This design was run with modified .lib files in place of the original ASAP7 PDK's. Gate delays, capacitances and power were changed (see the excerpt below), so these are not the results of the original ASAP7. The PDK's .lef, .gds and wire RC files are unchanged.

<file path="src/rtl/latch_wr_seq.sv">
// Write sequencer for a transparent D-latch bank: registered data/enable with
// programmable setup, pulse and hold windows around a glitch-free enable.
module latch_wr_seq #(
  parameter int WIDTH     = 8,
  parameter int SETUP_CYC = 1,
  parameter int PULSE_CYC = 2,
  parameter int HOLD_CYC  = 1
) (
  input  logic             clk,
  input  logic             rst_n,
  input  logic             req_valid,
  input  logic [WIDTH-1:0] req_data,
  output logic             req_ready,
  output logic [WIDTH-1:0] lat_in,
  output logic             lat_ena,
  output logic             busy,
  output logic             done
);

  generate
    if (WIDTH < 1 ||
        SETUP_CYC < 1 || SETUP_CYC > 255 ||
        PULSE_CYC < 1 || PULSE_CYC > 255 ||
        HOLD_CYC  < 1 || HOLD_CYC  > 255) begin : g_bad_param
      $error("latch_wr_seq: window lengths must be 1..255 and WIDTH >= 1");
    end
  endgenerate

  localparam logic [1:0] IDLE  = 2'd0;
  localparam logic [1:0] SETUP = 2'd1;
  localparam logic [1:0] PULSE = 2'd2;
  localparam logic [1:0] HOLD  = 2'd3;

  localparam logic [7:0] SETUP_LD = 8'(SETUP_CYC - 1);
  localparam logic [7:0] PULSE_LD = 8'(PULSE_CYC - 1);
  localparam logic [7:0] HOLD_LD  = 8'(HOLD_CYC - 1);

  logic [1:0] state;
  logic [7:0] cnt;

  // Every output is a flop so the latch enable can never glitch on input activity.
  always_ff @(posedge clk or negedge rst_n) begin
    if (!rst_n) begin
      state     <= IDLE;
      cnt       <= '0;
      req_ready <= 1'b1;
      lat_in    <= '0;
      lat_ena   <= 1'b0;
      busy      <= 1'b0;
      done      <= 1'b0;
    end else begin
      done <= 1'b0;
      case (state)
        IDLE: begin
          if (req_valid && req_ready) begin
            lat_in    <= req_data;
            cnt       <= SETUP_LD;
            state     <= SETUP;
            req_ready <= 1'b0;
            busy      <= 1'b1;
          end
        end
        SETUP: begin
          if (cnt == 8'd0) begin
            state   <= PULSE;
            lat_ena <= 1'b1;
            cnt     <= PULSE_LD;
          end else begin
            cnt <= cnt - 8'd1;
          end
        end
        PULSE: begin
          if (cnt == 8'd0) begin
            state   <= HOLD;
            lat_ena <= 1'b0;
            cnt     <= HOLD_LD;
          end else begin
            cnt <= cnt - 8'd1;
          end
        end
        HOLD: begin
          // ready rises with done so a back-to-back request lands in the done cycle
          if (cnt == 8'd0) begin
            state     <= IDLE;
            done      <= 1'b1;
            busy      <= 1'b0;
            req_ready <= 1'b1;
          end else begin
            cnt <= cnt - 8'd1;
          end
        end
        default: state <= IDLE;
      endcase
    end
  end

endmodule
</file>
<file path="config.mk">
export PLATFORM = asap7
export DESIGN_NAME = latch_wr_seq
export DESIGN_NICKNAME = d
export VERILOG_FILES = /design/src/rtl/latch_wr_seq.sv
export SDC_FILE = /design/constraint.sdc
export NUM_CORES = 1
export LEC_CHECK = 0
export CAP_MARGIN = 15
export CORE_MARGIN = 1
export CORE_UTILIZATION = 35
export CORNER = TC
export CTS_CLUSTER_DIAMETER = 5
export DETAILED_ROUTE_END_ITERATION = 16
export DONT_BUFFER_PORTS = 1
export GPL_TIMING_DRIVEN = 1
export MAX_ROUTING_LAYER = M5
export SLEW_MARGIN = 40
export SYNTH_ARGS = -nofsm -noshare
export SYNTH_HDL_FRONTEND = slang
export SYNTH_SLANG_ARGS = --single-unit
export TC_NLDM_LIB_FILES = /design/modified/asap7sc7p5t_AO_RVT_TT_nldm_211120.lib /design/modified/asap7sc7p5t_INVBUF_RVT_TT_nldm_220122.lib /design/modified/asap7sc7p5t_OA_RVT_TT_nldm_211120.lib /design/modified/asap7sc7p5t_SIMPLE_RVT_TT_nldm_211120.lib /design/modified/asap7sc7p5t_SEQ_RVT_TT_nldm_220123.lib
</file>
<file path="constraint.sdc">
# times in ps, capacitances in fF
create_clock -name clk -period 815 [get_ports clk]
set_input_delay 163 -clock clk [delete_from_list [all_inputs] [get_ports clk]]
set_output_delay 163 -clock clk [all_outputs]
set_load 0.5 [all_outputs]
</file>
<file path="asap7_excerpts/config.mk">
# Some lines of asap7/config.mk
# A value set with ?= is a default, which the design's own settings replace.
export DONT_USE_CELLS          = *x1p*_ASAP7* *xp*_ASAP7*
export DONT_USE_CELLS          += SDF* ICG*
export MIN_ROUTING_LAYER       ?= M2
export MIN_CLK_ROUTING_LAYER   ?= M4
export MAX_ROUTING_LAYER       ?= M7
</file>
<file path="asap7_excerpts/tech.lef">
# Some lines of asap7/lef/asap7_tech_1x_201209.lef
LAYER M2
  TYPE ROUTING ;
  DIRECTION HORIZONTAL ;
  WIDTH 0.018 ;
  PITCH 0.045 0.036 ;
END M2
LAYER M3
  TYPE ROUTING ;
  DIRECTION VERTICAL ;
  PITCH 0.036 ;
  WIDTH 0.018 ;
END M3
LAYER M4
  TYPE ROUTING ;
  DIRECTION HORIZONTAL ;
  PITCH 0.048 ;
  WIDTH 0.024 ;
END M4
LAYER M5
  TYPE ROUTING ;
  DIRECTION VERTICAL ;
  PITCH 0.048 ;
  WIDTH 0.024 ;
END M5
LAYER M6
  TYPE ROUTING ;
  DIRECTION HORIZONTAL ;
  PITCH 0.064 ;
  WIDTH 0.032 ;
END M6
LAYER M7
  TYPE ROUTING ;
  DIRECTION VERTICAL ;
  PITCH 0.064 ;
  WIDTH 0.032 ;
  TYPE ROUTING ;
  DIRECTION VERTICAL ;
END M7
# Some lines of asap7/lef/asap7sc7p5t_28_R_1x_220121a.lef
SITE asap7sc7p5t
  CLASS CORE ;
  SIZE 0.054 BY 0.270 ;
END asap7sc7p5t
</file>
<file path="asap7_excerpts/setRC.tcl">
# Some lines of asap7/setRC.tcl
# Resistance in kohm and capacitance in fF, per um of wire. Final timing uses extracted values instead.
set_layer_rc -layer M2 -resistance 4.62311E-02 -capacitance 1.84542E-01
set_layer_rc -layer M3 -resistance 3.63251E-02 -capacitance 1.53955E-01
set_layer_rc -layer M4 -resistance 2.03083E-02 -capacitance 1.89434E-01
set_layer_rc -layer M5 -resistance 1.93005E-02 -capacitance 1.71593E-01
set_layer_rc -layer M6 -resistance 1.18619E-02 -capacitance 1.76146E-01
set_layer_rc -layer M7 -resistance 1.25311E-02 -capacitance 1.47030E-01
set_wire_rc -signal -resistance 3.23151E-02 -capacitance 1.73323E-01
set_wire_rc -clock -resistance 5.13971E-02 -capacitance 1.44549E-01
</file>
<file path="asap7_excerpts/modified/cells.lib">
/* modified .lib: these are not the original PDK's values */
/* An excerpt, not the whole library; the values are the modified ones that the flow read. Cells:
   for some kinds of gate, the type with the most instances after synthesis of run 1. Some cells of
   the worst setup path after synthesis of run 1 are included. Some of that path's arcs have their
   delay table, with only the index points near the path's slews and loads. Of an arc's conditions,
   only those that set its delay on the path are kept. Further tables are examples, with their first
   few index points only. Units and nominal conditions, the same in each file, are given once. Other
   cells, attributes and tables are omitted. */
/* /design/modified/asap7sc7p5t_AO_RVT_TT_nldm_211120.lib (modified) */
library (asap7sc7p5t_AO_RVT_TT_nldm_211120) {
  delay_model : table_lookup;
  capacitive_load_unit (1,ff);
  leakage_power_unit : "1pW";
  time_unit : "1ps";
  voltage_unit : "1V";
  input_threshold_pct_fall : 50;
  input_threshold_pct_rise : 50;
  nom_voltage : 0.7;
  output_threshold_pct_fall : 50;
  output_threshold_pct_rise : 50;
  slew_lower_threshold_pct_fall : 10;
  slew_lower_threshold_pct_rise : 10;
  slew_upper_threshold_pct_fall : 90;
  slew_upper_threshold_pct_rise : 90;
  lu_table_template (delay_template_7x7_x1) {
    variable_1 : input_net_transition;
    variable_2 : total_output_net_capacitance;
  }
  power_lut_template (power_template_7x7_x1) {
    variable_1 : input_transition_time;
    variable_2 : total_output_net_capacitance;
  }
  cell (AO21x1_ASAP7_75t_R) {
    area : 0.08748;
    leakage_power () {
      value : 109.2;
    }
    pin (Y) {
      direction : output;
      function : "(A1 * A2) + (B)";
      max_capacitance : 46.08;
      timing () {
        related_pin : "A1";
        timing_sense : positive_unate;
        timing_type : combinational;
        cell_rise (delay_template_7x7_x1) {
          index_1 ("5, 10");
          index_2 ("0.72, 1.44");
          values ( \
            "22.5502, 26.9762", \
            "24.0486, 28.4725" \
          );
        }
      }
      internal_power () {
        related_pin : "B";
        when : "(!A1 * !A2)";
        rise_power (power_template_7x7_x1) {
          index_1 ("5, 10, 20");
          index_2 ("0.72, 1.44");
          values ( \
            "0.123308, 0.128254", \
            "0.118233, 0.122899", \
            "0.11326, 0.117193" \
          );
        }
      }
    }
    pin (A1) {
      direction : input;
      capacitance : 0.478181;
    }
    pin (A2) {
      direction : input;
      capacitance : 0.490217;
    }
    pin (B) {
      direction : input;
      capacitance : 0.490834;
    }
  }
}
/* /design/modified/asap7sc7p5t_INVBUF_RVT_TT_nldm_220122.lib (modified) */
library (asap7sc7p5t_INVBUF_RVT_TT_nldm_211120) {
  lu_table_template (delay_template_7x7_x1) {
    variable_1 : input_net_transition;
    variable_2 : total_output_net_capacitance;
  }
  power_lut_template (power_template_7x7_x1) {
    variable_1 : input_transition_time;
    variable_2 : total_output_net_capacitance;
  }
  cell (BUFx2_ASAP7_75t_R) {
    area : 0.0729;
    leakage_power () {
      value : 210.096;
    }
    pin (Y) {
      direction : output;
      function : "A";
      max_capacitance : 92.16;
      timing () {
        related_pin : "A";
        timing_sense : positive_unate;
        timing_type : combinational;
        cell_rise (delay_template_7x7_x1) {
          index_1 ("5, 10");
          index_2 ("1.44, 2.88");
          values ( \
            "19.5386, 23.364", \
            "21.5895, 25.3346" \
          );
        }
      }
    }
    pin (A) {
      direction : input;
      capacitance : 0.432766;
    }
  }
  cell (INVx1_ASAP7_75t_R) {
    area : 0.04374;
    leakage_power () {
      value : 67.018;
    }
    pin (Y) {
      direction : output;
      function : "!A";
      max_capacitance : 46.08;
      timing () {
        related_pin : "A";
        timing_sense : negative_unate;
        timing_type : combinational;
        cell_rise (delay_template_7x7_x1) {
          index_1 ("5, 10");
          index_2 ("0.72, 1.44, 2.88");
          values ( \
            "13.8143, 19.6825, 31.151", \
            "17.3987, 23.2318, 34.6258" \
          );
        }
      }
      internal_power () {
        related_pin : "A";
        rise_power (power_template_7x7_x1) {
          index_1 ("5, 10, 20");
          index_2 ("0.72, 1.44");
          values ( \
            "0.109418, 0.112281", \
            "0.104613, 0.107314", \
            "0.102928, 0.104636" \
          );
        }
      }
    }
    pin (A) {
      direction : input;
      capacitance : 0.526939;
    }
  }
}
/* /design/modified/asap7sc7p5t_OA_RVT_TT_nldm_211120.lib (modified) */
library (asap7sc7p5t_OA_RVT_TT_nldm_211120) {
  lu_table_template (delay_template_7x7_x1) {
    variable_1 : input_net_transition;
    variable_2 : total_output_net_capacitance;
  }
  cell (OA21x2_ASAP7_75t_R) {
    area : 0.10206;
    leakage_power () {
      value : 275.624;
    }
    pin (Y) {
      direction : output;
      function : "(A1 * B) + (A2 * B)";
      max_capacitance : 92.16;
      timing () {
        related_pin : "B";
        timing_sense : positive_unate;
        timing_type : combinational;
        when : "(A1 * !A2)";
        cell_rise (delay_template_7x7_x1) {
          index_1 ("20, 40, 80, 160");
          index_2 ("1.44, 2.88, 5.76");
          values ( \
            "51.2218, 58.6721, 71.6263", \
            "59.4693, 67.0101, 80.0778", \
            "71.8472, 79.5933, 92.8075", \
            "89.1422, 97.2553, 110.79" \
          );
        }
      }
    }
    pin (A1) {
      direction : input;
      capacitance : 0.449294;
    }
    pin (A2) {
      direction : input;
      capacitance : 0.473762;
    }
    pin (B) {
      direction : input;
      capacitance : 0.46385;
    }
  }
}
/* /design/modified/asap7sc7p5t_SIMPLE_RVT_TT_nldm_211120.lib (modified) */
library (asap7sc7p5t_SIMPLE_RVT_TT_nldm_211120) {
  lu_table_template (delay_template_7x7_x1) {
    variable_1 : input_net_transition;
    variable_2 : total_output_net_capacitance;
  }
  cell (AND2x2_ASAP7_75t_R) {
    area : 0.08748;
    leakage_power () {
      value : 115.335;
    }
    pin (Y) {
      direction : output;
      function : "(A * B)";
      max_capacitance : 92.16;
      timing () {
        related_pin : "A";
        timing_sense : positive_unate;
        timing_type : combinational;
        cell_rise (delay_template_7x7_x1) {
          index_1 ("5, 10, 20");
          index_2 ("1.44, 2.88, 5.76");
          values ( \
            "33.3567, 39.5077, 50.1944", \
            "35.436, 41.5684, 52.2963", \
            "39.3989, 45.5207, 56.2212" \
          );
        }
      }
    }
    pin (A) {
      direction : input;
      capacitance : 0.420494;
    }
    pin (B) {
      direction : input;
      capacitance : 0.4579;
    }
  }
  cell (MAJx3_ASAP7_75t_R) {
    area : 0.1458;
    leakage_power () {
      value : 262.669;
    }
    pin (Y) {
      direction : output;
      function : "(A * B) + (A * C) + (B * C)";
      max_capacitance : 92.16;
      timing () {
        related_pin : "A";
        timing_sense : positive_unate;
        timing_type : combinational;
        cell_rise (delay_template_7x7_x1) {
          index_1 ("5, 10");
          index_2 ("1.44, 2.88, 5.76");
          values ( \
            "25.8079, 29.1074, 34.5295", \
            "27.3889, 30.6847, 36.1024" \
          );
        }
      }
    }
    pin (A) {
      direction : input;
      capacitance : 0.698511;
    }
    pin (B) {
      direction : input;
      capacitance : 1.32072;
    }
    pin (C) {
      direction : input;
      capacitance : 1.12148;
    }
  }
  cell (NAND2x1_ASAP7_75t_R) {
    area : 0.08748;
    leakage_power () {
      value : 80.2872;
    }
    pin (Y) {
      direction : output;
      function : "(!A) + (!B)";
      max_capacitance : 46.08;
      timing () {
        related_pin : "A";
        timing_sense : negative_unate;
        timing_type : combinational;
        cell_rise (delay_template_7x7_x1) {
          index_1 ("5, 10");
          index_2 ("0.72, 1.44");
          values ( \
            "17.9524, 23.0804", \
            "20.92, 26.2164" \
          );
        }
      }
    }
    pin (A) {
      direction : input;
      capacitance : 1.14861;
    }
    pin (B) {
      direction : input;
      capacitance : 1.14878;
    }
  }
  cell (NOR2x1_ASAP7_75t_R) {
    area : 0.08748;
    leakage_power () {
      value : 88.6278;
    }
    pin (Y) {
      direction : output;
      function : "(!A * !B)";
      max_capacitance : 46.08;
      timing () {
        related_pin : "A";
        timing_sense : negative_unate;
        timing_type : combinational;
        cell_rise (delay_template_7x7_x1) {
          index_1 ("5, 10, 20");
          index_2 ("0.72, 1.44, 2.88");
          values ( \
            "10.6356, 13.8507, 20.1845", \
            "12.3586, 15.5991, 21.9659", \
            "15.0944, 18.7002, 25.1011" \
          );
        }
      }
    }
    pin (A) {
      direction : input;
      capacitance : 0.811102;
    }
    pin (B) {
      direction : input;
      capacitance : 0.823916;
    }
  }
  cell (OR3x1_ASAP7_75t_R) {
    area : 0.08748;
    leakage_power () {
      value : 79.0292;
    }
    pin (Y) {
      direction : output;
      function : "(A) + (B) + (C)";
      max_capacitance : 46.08;
      timing () {
        related_pin : "A";
        timing_sense : positive_unate;
        timing_type : combinational;
        cell_rise (delay_template_7x7_x1) {
          index_1 ("20, 40");
          index_2 ("2.88, 5.76");
          values ( \
            "46.5426, 66.4628", \
            "53.2934, 73.3638" \
          );
        }
      }
    }
    pin (A) {
      direction : input;
      capacitance : 0.603339;
    }
    pin (B) {
      direction : input;
      capacitance : 0.564123;
    }
    pin (C) {
      direction : input;
      capacitance : 0.564415;
    }
  }
  cell (TIEHIx1_ASAP7_75t_R) {
    area : 0.04374;
    leakage_power () {
      value : 0.745308;
    }
    pin (H) {
      direction : output;
      function : "1";
    }
  }
  cell (XNOR2x2_ASAP7_75t_R) {
    area : 0.16038;
    leakage_power () {
      value : 186.864;
    }
    pin (Y) {
      direction : output;
      function : "(A * B) + (!A * !B)";
      max_capacitance : 92.16;
      timing () {
        related_pin : "A";
        timing_sense : positive_unate;
        timing_type : combinational;
        when : "B";
        cell_rise (delay_template_7x7_x1) {
          index_1 ("5, 10");
          index_2 ("1.44, 2.88");
          values ( \
            "24.3551, 28.4654", \
            "25.6392, 29.7489" \
          );
        }
      }
    }
    pin (A) {
      direction : input;
      capacitance : 0.787851;
    }
    pin (B) {
      direction : input;
      capacitance : 0.761682;
    }
  }
}
/* /design/modified/asap7sc7p5t_SEQ_RVT_TT_nldm_220123.lib (modified) */
library (asap7sc7p5t_SEQ_RVT_TT_nldm_220123) {
  lu_table_template (delay_template_7x7) {
    variable_1 : input_net_transition;
    variable_2 : total_output_net_capacitance;
  }
  power_lut_template (passive_power_template_7x1) {
    variable_1 : input_transition_time;
  }
  cell (DFFASRHQNx1_ASAP7_75t_R) {
    area : 0.37908;
    leakage_power () {
      value : 248.157;
    }
    pin (QN) {
      direction : output;
      function : "IQN";
      max_capacitance : 46.08;
      timing () {
        related_pin : "CLK";
        timing_sense : non_unate;
        timing_type : rising_edge;
        cell_rise (delay_template_7x7) {
          index_1 ("5, 10");
          index_2 ("0.72, 1.44, 2.88");
          values ( \
            "53.8503, 59.2962, 68.2517", \
            "55.6612, 61.1054, 70.0669" \
          );
        }
      }
    }
    pin (CLK) {
      direction : input;
      capacitance : 0.490673;
      internal_power () {
        when : "(!D * !RESETN * !SETN * !QN)";
        rise_power (passive_power_template_7x1) {
          index_1 ("5, 10, 20");
          values ( \
            "0.336438, 0.332776, 0.326627" \
          );
        }
      }
    }
    pin (D) {
      direction : input;
      capacitance : 0.59538;
    }
    pin (RESETN) {
      direction : input;
      capacitance : 0.784177;
    }
    pin (SETN) {
      direction : input;
      capacitance : 1.14422;
    }
    ff (IQN,IQNN) {
      clear : "!SETN";
      clocked_on : "CLK";
      next_state : "!D";
      preset : "!RESETN";
    }
  }
}
</file>
The following results are with the modified .lib, not the original.
# Use of the excerpt's cells after synthesis of run 1
[synth_cells_by_type]
columns = ["cell_type", "count", "area_um2"]
rows = [
  ["INVx1", 24, 1.050],
  ["DFFASRHQNx1", 22, 8.340],
  ["AO21x1", 13, 1.137],
  ["AND2x2", 11, 0.962],
  ["OA21x2", 6, 0.612],
  ["NAND2x1", 5, 0.437],
  ["BUFx2", 5, 0.364],
  ["OR3x1", 3, 0.262],
  ["XNOR2x2", 2, 0.321],
  ["NOR2x1", 2, 0.175],
  ["MAJx3", 1, 0.146],
  ["TIEHIx1", 1, 0.044],
  ["types not in the excerpt (15)", 25, 3.280],
  ["all cells", 120, 17.132],
]

# Cell delays on the worst setup path before layout of run 1
# No wires, ideal clock.
[synth_launch]
kind = "input to register"
input_arrival_ps = 163.0
[synth_path_arcs]
columns = ["cell_type", "arc", "edges", "input_slew_ps", "load_fF", "cell_delay_ps"]
rows = [
  ["INVx1", "A -> Y", "fall -> rise", 0.0, 1.60, 17.4],
  ["OR3x1", "A -> Y", "rise -> rise", 31.5, 4.88, 64.3],
  ["OA21x2", "B -> Y", "rise -> rise", 79.7, 1.44, 71.7],
  ["OA21x2", "B -> Y", "rise -> rise", 27.8, 0.60, 50.0],
]
[synth_capture]
t_arrival_ps = 366.5
required_ps = 786.8
slack_ps = 420.3

The following results are with the modified .lib, not the original.
==> results.txt, run 1 <==
The flow ran to the end, and the final reports show no timing, DRC or antenna violations. In the synthesized netlist the async set-or-reset flop fraction comes to 1.00. The fraction of power consumed by the clock network is 0.092. The clock skew after layout came out at 5.58 ps. The number of standard cells in the final layout excluding fillers is 190.

The number of hold violations in the final report is 0. The congestion estimate from routability-driven global placement came to 0.557. The peak ir drop on the vdd network is 1.26 mV. For this run, design rule violations remaining after detail routing come to 0. The worst setup path is launched from a flip-flop. The transition at the pin with the smallest max-transition slack came out at 138 ps. The final count of negative-setup-slack endpoints came out at 0. The number of placement rows came out at 25. The number of levels the H-tree was split into came out at 1. The quantity of gates resized following cts is 0. The register area share after synthesis is 0.487. The commonest cells after synthesis are INVx1 (24), DFFASRHQNx1 (22), AO21x1 (13). TritonCTS built the clock tree. The cell area after synthesis came out at 17.1 um^2.

Buffers placed on the I/O ports in this run total 0. The net switching fraction of the power is 0.346. Cell internal power was estimated by the tool at 0.000101 W. The largest fanout on the critical path came out at 7.

The DRC violation total after the first TritonRoute iteration is 13. The number of placed instances, taps included, is 186. After global routing the overflow that remains totals 0.

The routed length on M4 came out at 25 um. For this configuration, the core starts out at a cell density of 0.364. By area the synthesized netlist is led by DFFASRHQNx1 (49%), AO21x1 (6.6%), INVx1 (6.1%). The total number of yosys warnings came out at 1. From bottom edge to top edge, the die measures 9.00 um.

The deepest clock path buffer count came out at 2. The min-delay analysis places its worst path in the category reg2reg. The logic gate share of total power is 0.444. The worst path required time is 851 ps. Of the total synthesized cell area, the portion taken by XOR and XNOR cells is 0.0187. The number of distinct library cells after synthesis is 27. The area of the die came out at 80.9 um^2. After detailed routing, the M3 layer carries 125 um of wire. The analysis attributes to cell leakage a power of 11.8 nW.

The post-detailed-routing wire length came out at 288 um. The total chip power came out at 0.000154 W. The share of final-layout standard cells stronger than drive strength 1 is 0.250. The detailed-routing iteration count for the pre-antenna-repair pass is 3. The post-detailed-placement half-perimeter wirelength is 220 um. The share of synthesized area in the top cell type comes to 0.487.

The growth of design area from synthesis to finish is 13.5%. Counting the fill cells in the layout gives 238. For this run, the total global-route usage over all layers was measured as 0.0616. The final layout net count is 152. Across the run, the number of max-cap violations was 0. The shortest clock period the worst path allows after layout is 454 ps.

The later-pin clock latency in the skew report is 55 ps. The via count of the first global-routing pass came to 985. The total negative setup slack is 0 ps. The launching instance or port of the critical path is cnt[0]. By area, the combinational part of the netlist is dominated by compound AO/OA/AOI/OAI gates.

Measured against its own limit, the worst slew margin works out to 0.570. The power per cell area is 7900 nW/um^2. The vias per cell is 5.68. After technology mapping, the gate count stands at 120. 0 antenna diodes ended up in the layout. The most common cell in the synthesized netlist is INVx1.

The arrival time at the worst endpoint came out at 490 ps. In this run the most critical hold path is launched from cnt[3]. The clock edge transition at the registers on the reported setup and hold paths is 47 ps. The beginning of the worst register-to-register path is cnt[0]. The synthesized-area fraction occupied by ao, oa, aoi and oai cells came out at 0.199.

The count of pins over their slew limit came out at 0. The vias after detailed routing is 1,079. The share of the clock period used by the worst path is 0.557.

The fraction of power consumed by sequential logic came out at 0.464. The clock root buffer is BUFx2. The maximum clock rate came out at 2.20 GHz. In this run the remaining antenna-violating nets after routing total 0. Setup repair after global routing left no endpoint under its margin.

The cell taking the most area after synthesis is DFFASRHQNx1. Counting flops and latches in the post-synthesis netlist gives 22. The floorplan step set the die width to 9.00 um.

For this run, the leading register cell type out of synthesis is DFFASRHQNx1. The worst setup path is captured at a flip-flop. The mean routed wirelength per cell is 1.52 um. Clock tree synthesis inserted a total of 3 buffers. The average cell area after synthesis is 0.143 um^2. The number of setup buffers added after CTS is 0. The M2 wire length came out at 115 um. The worst hold margin is 69.7 ps. The share of synthesized cell area in and, or, nand and nor gates came out at 0.193.

Hold repair after CTS inserted 0 buffers. The post-route core utilization is 0.414. Summed over all nets, the switching power comes to 0.0000531 W. The wire length of the first global-routing pass came out at 475 um.

Entering global routing, the biggest net connects 23 pins. For this design the top-level I/O count stands at 23. The tree built by TritonCTS fans out to 22 sinks. The core area came out at 47.0 um^2. Of the total synthesized cell area, the portion taken by full adders, half adders and majority gates is 0.00851.

The setup path with the least slack is of type reg2reg.
-- path summary, 6_finish.rpt --
path,to,slack [ps],cells after the start
hold / removal,cnt[3],70,1
hold reg to reg,cnt[3],70,1
max in group asynchronous,req_ready,715,0
min in group asynchronous,cnt[0],73,0
setup reg to reg,cnt[2],361,5
setup / recovery,cnt[2],361,5
-- cells by family (layout without fill, tap and decap cells) --
group           count (synthesis)  after routing
compound gates                 30             30
xor+xnor                        2              2
fa+ha+maj                       1              1
buf+inv                        30             29
flops                          22             22
other cells                     1             22
simple gates                   34             34
-- metrics by stage --
step	worst slack (ps)	instance area, um^2
3_3_place_gp	374	19.1
2_1_floorplan	420	18.1
4_1_cts	360	19.4
5_1_grt	340	19.4
3_5_place_dp	363	19.1
6_report	361	19.4
-- placed cells by master (no fill, tap or decap), drive strengths merged, types with 3 or more instances in the layout --
master / instances
AND2: 11
AND3: 6
AND4: 4
AO21: 13
BUF: 3
DFFASRHQN: 22
INV: 26
NAND2: 5
OA21: 6
OR3: 3
TIEHI: 22
-- flip-flops by register name (all words and copies together), names as in the netlist --
name	cells
done	1
lat_ena	1
req_ready	1
lat_in	8
busy	1
cnt	8
state	2
-- cell type report --
| type | count | area, um^2 | share of cell area |
|---|---|---|---|
| Clock buffer | 3 | 0.219 | 0.0112 |
| Clock inverter | 1 | 0.0875 | 0.00450 |
| Inverter | 25 | 1.20 | 0.0615 |
| Multi-Input combinational cell | 67 | 7.19 | 0.370 |
| Sequential cell | 22 | 8.34 | 0.429 |
| Tap cell | 50 | 1.46 | 0.0750 |
| Tie cell | 22 | 0.962 | 0.0495 |
-- worst max-delay path, cell delays in order, from the launching register on --
cell and delay, ps:
DFFASRHQNx1 84, AND4x1 118, NAND3x2 68, INVx8 41, OA31x2 74, OA21x2 48
-- layer usage --
layer  track usage  part of all wire  vias up
M1               -                 -      408
M2           0.111              0.40      605
M3          0.0859              0.43       50
M4          0.0147             0.087       16
M5          0.0209             0.073        0
M6               -                 0        0
M7               -                 0        -
-- power groups by stage --
| stage | Combinational, W | Sequential (W) | Clock, W |
|---|---|---|---|
| 3_3_place_gp | 0.0000684 | 0.0000729 | 0 |
| 5_1_grt | 0.0000725 | 0.0000725 | 0.0000157 |
| 3_5_place_dp | 0.0000688 | 0.0000730 | 0 |
| 6_report | 0.0000683 | 0.0000713 | 0.0000141 |
| 4_1_cts | 0.0000690 | 0.0000714 | 0.0000148 |
| 2_1_floorplan | 0.0000671 | 0.0000686 | 0 |
Power figures use the tool's default switching activity.
==> inputs of run 2 (changes only) <==
==> constraint.sdc (replaced) <==
# times in ps, capacitances in fF
create_clock -name clk -period 440 [get_ports clk]
set_input_delay 88 -clock clk [delete_from_list [all_inputs] [get_ports clk]]
set_output_delay 88 -clock clk [all_outputs]
set_load 0.5 [all_outputs]
The following results are with the modified .lib, not the original.
==> run 2 against run 1 <==
  * Clock skew decreased by 0.58 ps
  * Sequential power is 84% higher
  * Power is 89% higher
  * Combinational power up 96%
  * Via count grew 2.4%
  * Maximum frequency rose by 13%
  * Hold slack worse by 29 ps
  * Cell area rose by 2.2%
  * Global-route usage up 0.099 points
  * Die area is the same
  * Non-clock buffer count rose by 5
  * First-iteration DRC count rose to 2.7 times the previous value
  * Critical path type unchanged
  * Critical endpoint unchanged
  * Highest routed layer unchanged
==> results.txt, run 2 (synthesized netlist as in run 1, its figures left out) <==
The vertical die dimension came out at 9.00 um. The startpoint identified for the worst register-to-register timing path is cnt[7]. CTS placed an instance of BUFx2 at the clock tree root. The vias per cell is 5.67. The worst hold margin is 41.0 ps. The shortest clock period the worst path allows after layout came out at 401 ps. The design draws 0.000291 W.

Buffers placed on the I/O ports in this run total 0. The headroom to the max-slew limit is 0.645. The initial core utilization is 0.364. The DRC violation count after routing is 0. The count of nets left with antenna violations after detail routing came out at 0. Setup repair after global routing left no endpoint under its margin.

The largest registers in the layout are cnt (8), lat_in (8), state (2). STA classifies the critical path endpoint as a flip-flop. The largest fanout on the critical path came out at 7. The width of the die is 9.00 um. The later-pin clock latency in the skew report is 56 ps. The top-level I/O count came out at 23. For the worst setup path, the data arrival time is 437 ps.

The clock edge transition at the registers on the reported setup and hold paths is 45 ps. The number of antenna cells inserted came out at 0. The total global routing overflow is 0.

The maximum clock rate came out at 2.50 GHz. At the pin with the least slew margin, the transition time is 114 ps. The wire length of the first global-routing pass is 482 um.

The top cell types in the final layout, fill and taps aside, are INVx1 (24), DFFASRHQNx1 (22), TIEHIx1 (22). From synthesis to final layout, the design area changed by 16.0%. The total negative setup slack came out at 0 ps. The core area came out at 47.0 um^2. The total clock buffers created by CTS came out at 3. The flow ran to the end, and the final reports show no timing, DRC or antenna violations. The peak ir drop on the vdd network is 2.38 mV. The worst register-to-register path ends at cnt[2]. The largest net degree at the start of global routing is 23. The count of pins over their slew limit is 0. The number of instances in the placed design came out at 190. The via count of the first global-routing pass came out at 1,066. The final layout contains routed wiring with a total length of 289 um.

The clock arrives with 5.00 ps of skew. The number of hold violations in the final report came to 0. The detailed-routing iteration count for the pre-antenna-repair pass is 2. The tool flagged a number of max-cap violations equal to 0. Setup violations remaining at the end of the flow were counted as 0. STA puts the critical path data required time at 477 ps. TritonCTS built the clock tree. The power per cell area came out at 14,600 nW/um^2. The number of placement rows is 25. No sink is reached through more buffers than the 2 on the longest clock path. The placer congestion estimate came out at 0.545. The worst setup path is launched from a flip-flop. The class of the tightest hold or removal check is in2async. Detailed placement finished with a half-perimeter wire length of 225 um. In this run the worst setup path begins at cnt[7]. The number of cell instances on the worst register-to-register path is 5.

The area of the die is 80.9 um^2. The library cell used most frequently in the layout, excluding fill and tap cells, is INVx1. Summed over all cells, the static leakage comes to 12.9 nW. The quantity of gates resized following cts came out at 0. The share of final-layout standard cells stronger than drive strength 1 is 0.276. The routed layout has 1,105 vias.

The total global routing track utilization is 0.0626. The finished layout holds 195 standard cells, fillers aside. The setup slack on the worst flop-to-flop path came out at 39 ps. After detailed routing, the average wire length per cell comes to 1.48 um. For this run, the post-layout net count is 157. Dividing the final minimum period by the clock period gives 0.911. The DRC violation total after the first TritonRoute iteration came out at 35. The worst setup path is of the reg2reg kind. For this design, the sink count on the clock tree is 22.

The number of levels the H-tree was split into is 1.
[run 2: cell types whose count changed in the layout (fill, tap and decap cells not counted)]
cell and delta:
BUFx3 +4, BUFx2 +1
[run 2: worst max path at each step]
| stage | endpoint | cells past startpoint |
|---|---|---|
| after floorplan | cnt[1] | 5 |
| after global placement | cnt[1] | 5 |
| after detailed placement | cnt[2] | 5 |
| after CTS | cnt[2] | 5 |
| after global routing | cnt[1] | 5 |
| final | cnt[2] | 5 |
[run 2: metal layers]
layer  vias up  routed length (um)  part of all wire  global-route usage
M1         418                   -                 -                   -
M5           0                  18             0.062              0.0181
M3          67                 130              0.45              0.0879
M7           -                   0                 0                   -
M6           0                   0                 0                   -
M4          21                  29              0.10              0.0231
M2         599                 110              0.38               0.107
[run 2: area by class of cell]
type	count	area [um^2]
clock buffers	3	0.219
clock inverters	1	0.0875
fillers	240	27.1
inverters	25	1.20
multi-input cells	67	7.19
flip-flops and latches	22	8.34
well taps	50	1.46
tie cells	22	0.962
repair buffers	5	0.423
[run 2: report_power, final]
| part | total (W) | internal, W | switching [W] |
|---|---|---|---|
| Sequential | 0.000131 | 0.000113 | 0.0000181 |
| Combinational | 0.000134 | 0.0000690 | 0.0000645 |
| Clock | 0.0000262 | 0.00000704 | 0.0000191 |
| Total | 0.000291 | 0.000189 | 0.000102 |
[run 2: worst max-delay path, cell delays in order (launching register included)]
cell         delay (ps)
DFFASRHQNx1          77
AND4x2               92
NAND3x2              55
INVx8                37
OA31x2               71
OA21x2               47
[run 2: what timing repair did]
item                                   CTS  global route
hold buffers                             1             0
setup buffers                            0             0
endpoints found under the hold margin   22             0
[run 2: per-stage QoR]
| step | setup WS (ps) | utilization | instance area, um^2 |
|---|---|---|---|
| 2_1_floorplan | 46.0 | - | 18.1 |
| 4_1_cts | 37.5 | 0.423 | 19.9 |
| 6_report | 39.3 | 0.423 | 19.9 |
| 3_3_place_gp | 46.9 | 0.415 | 19.5 |
| 5_1_grt | 27.2 | 0.423 | 19.9 |
| 3_5_place_dp | 40.6 | 0.415 | 19.5 |
==> inputs of run 3 (changes only) <==
--- a/config.mk
+++ b/config.mk
@@ -9,6 +9,7 @@
 export CORE_MARGIN = 1
 export CORE_UTILIZATION = 35
 export CORNER = TC
+export CTS_BUF_LIST = BUFx8_ASAP7_75t_R
 export CTS_CLUSTER_DIAMETER = 5
 export DETAILED_ROUTE_END_ITERATION = 16
 export DONT_BUFFER_PORTS = 1
The following results are with the modified .lib, not the original.
==> run 3 against run 2 <==
  * First-iteration DRC count shrank 11%
  * Clock skew shrank 2.5 ps
  * Hold slack worse by 37 ps
  * Combinational power about the same
  * Register-to-register slack improved by 7 ps
  * Cell area up 1.2%
  * Clock power grew 55%
  * Routed wire length rose by 0.35%
  * Clock-buffer cell count did not move
  * Critical endpoint is now cnt[1]
==> results.txt, run 3 (synthesized netlist as in run 1, its figures left out) <==
The number of cell instances on the worst register-to-register path is 5. The initial core utilization is 0.364. The total negative setup slack is 0 ps. The setup slack on the worst flop-to-flop path is 47 ps.

The core area came out at 47.0 um^2. The area of the die came out at 80.9 um^2. The growth of design area from synthesis to finish is 17.4%. On the critical path, the stage with the largest delay is an instance of AND4x1. The transition at the pin with the smallest max-transition slack came out at 96.9 ps. CTS built an H-tree with a depth of 1. The deepest clock path buffer count came out at 2.

The clock edge transition at the registers on the reported setup and hold paths is 20 ps. Using the TritonRoute via totals, the vias-per-cell ratio works out to 5.64. IR analysis of the VDD net gives a maximum drop of 2.52 mV.

In the final layout, the share of cells above drive strength 1 is 0.271. The later-pin clock latency in the skew report is 52 ps. The DRC violation total after the first TritonRoute iteration is 31. Timing would allow up to 2.54 GHz. STA classifies the critical path endpoint as a flip-flop. The post-detailed-routing wire length came out at 290 um. Global routing finished with a remaining overflow of 0. The clock skew after layout came out at 2.55 ps. The wire length of the first global-routing pass is 483 um. The library cell used most frequently in the layout, excluding fill and tap cells, is INVx1. The count of nets left with antenna violations after detail routing is 0. The share of the clock period used by the worst path came out at 0.894. The M2 wire length is 109 um. Setup repair after global routing left no endpoint under its margin.

The largest fanout on the critical path came out at 7. The length of routed M3 wiring came out at 133 um. The mean routed wirelength per cell came out at 1.49 um.

Headroom to the max-slew limit came out at 0.697. The leakage power of the design came out at 13.6 nW. The detailed-routing iteration count for the pre-antenna-repair pass is 2.

The die is 9.00 um wide. In this run the critical register-to-register path is captured at cnt[1]. The path type of the worst setup path is reg2reg.

The largest net degree at the start of global routing came out at 23. The routed length on M4 is 29 um. The arrival time at the worst endpoint came out at 427 ps.

The DRC violation count after routing came out at 0. The vertical die dimension is 9.00 um. The clock root buffer is BUFx8. The total clock buffers created by CTS came out at 3. The number of port buffers came out at 0. The top-level I/O count is 23. The number of antenna cells inserted is 0. In this run the critical register-to-register path is launched from cnt[0]. The HPWL after detailed placement is 225 um. The reported max-cap violation count is 0. The largest registers in the layout are cnt (8), lat_in (8), state (2). STA classifies the critical path startpoint as a flip-flop. The flow ran to the end, and the final reports show no timing, DRC or antenna violations. The count of hold-fix buffers inserted at cts came out at 0.

The number of placement rows came out at 25. The number of gates resized after CTS was 0. The final route contains 1,095 vias. For this run, the total global-route usage over all layers was measured as 0.0620. The shortest clock period the worst path allows after layout is 393 ps. The worst path required time came out at 473 ps. The TritonCTS clock tree is built.

The number of hold violations in the final report is 0. The count of pins over their slew limit came out at 0. The placer congestion estimate is 0.545. The final layout net count is 156. The clock net sink count is 22. In this run the worst hold path is classified as in2async. The maximum cell stage delay along the critical path came out at 87 ps. The via count of the first global-routing pass is 1,056. Setup violations remaining at the end of the flow were counted as 0. The completed layout was analyzed and its total power is 0.000305 W. Traced cell by cell, the critical path runs through AND4x1 -> NAND3x2 -> INVx8 -> OA31x2 -> OA21x2.

In the layout the commonest cells are INVx1 (24), DFFASRHQNx1 (22), TIEHIx1 (22). Once the clock tree was built, the setup fixing pass inserted 0 buffers. In this run the power density over the cells is 15,200 nW/um^2.
==> run 3: metrics by stage <==
step / cells / hold WS [ps] / worst slack [ps] / area (um^2) / util
floorplan: 141 / 60.0 / 46.0 / 18.1 / -
global placement: 190 / 63.7 / 46.9 / 19.5 / 0.415
detailed placement: 190 / 63.8 / 40.6 / 19.5 / 0.415
CTS: 194 / 5.65 / 45.3 / 20.1 / 0.428
global route: 194 / 4.33 / 34.0 / 20.1 / 0.428
finish: 194 / 4.25 / 46.6 / 20.1 / 0.428
==> run 3: how the worst max path moves through the flow <==
stage,from,to,slack [ps],cells after the start
finish,cnt[0],cnt[1],47,5
CTS,cnt[7],cnt[2],45,5
global placement,cnt[7],cnt[1],47,5
floorplan,cnt[6],cnt[1],46,5
global route,cnt[0],cnt[1],34,5
detailed placement,cnt[7],cnt[2],41,5
==> run 3: routing by layer <==
layer | vias to the layer above | share of wire | global-route usage
M7 | - | 0 | -
M4 | 19 | 0.10 | 0.0215
M3 | 60 | 0.46 | 0.0899
M1 | 416 | - | -
M2 | 600 | 0.38 | 0.108
M5 | 0 | 0.059 | 0.0132
M6 | 0 | 0 | -
==> run 3: layout make-up <==
cell class	count	area (um^2)
clock buffers	3	0.525
clock inverters	1	0.0875
fillers	240	26.9
inverters	25	1.20
multi-input cells	67	7.19
flip-flops and latches	22	8.34
well taps	50	1.46
tie cells	22	0.962
repair buffers	4	0.350
==> run 3: worst max-delay path: cells and delay by family (launching register included) <==
kind	cells	cell delay [ps]
compound gates	2	118
buf+inv	1	37
flops	1	76
simple gates	2	141
==> run 3: report_power, final <==
group / total [W] / switching, W / leakage [nW] / internal, W
Combinational: 0.000133 / 0.0000637 / 9.22 / 0.0000689
Sequential: 0.000132 / 0.0000182 / 3.12 / 0.000114
Clock: 0.0000405 / 0.0000198 / 1.24 / 0.0000207
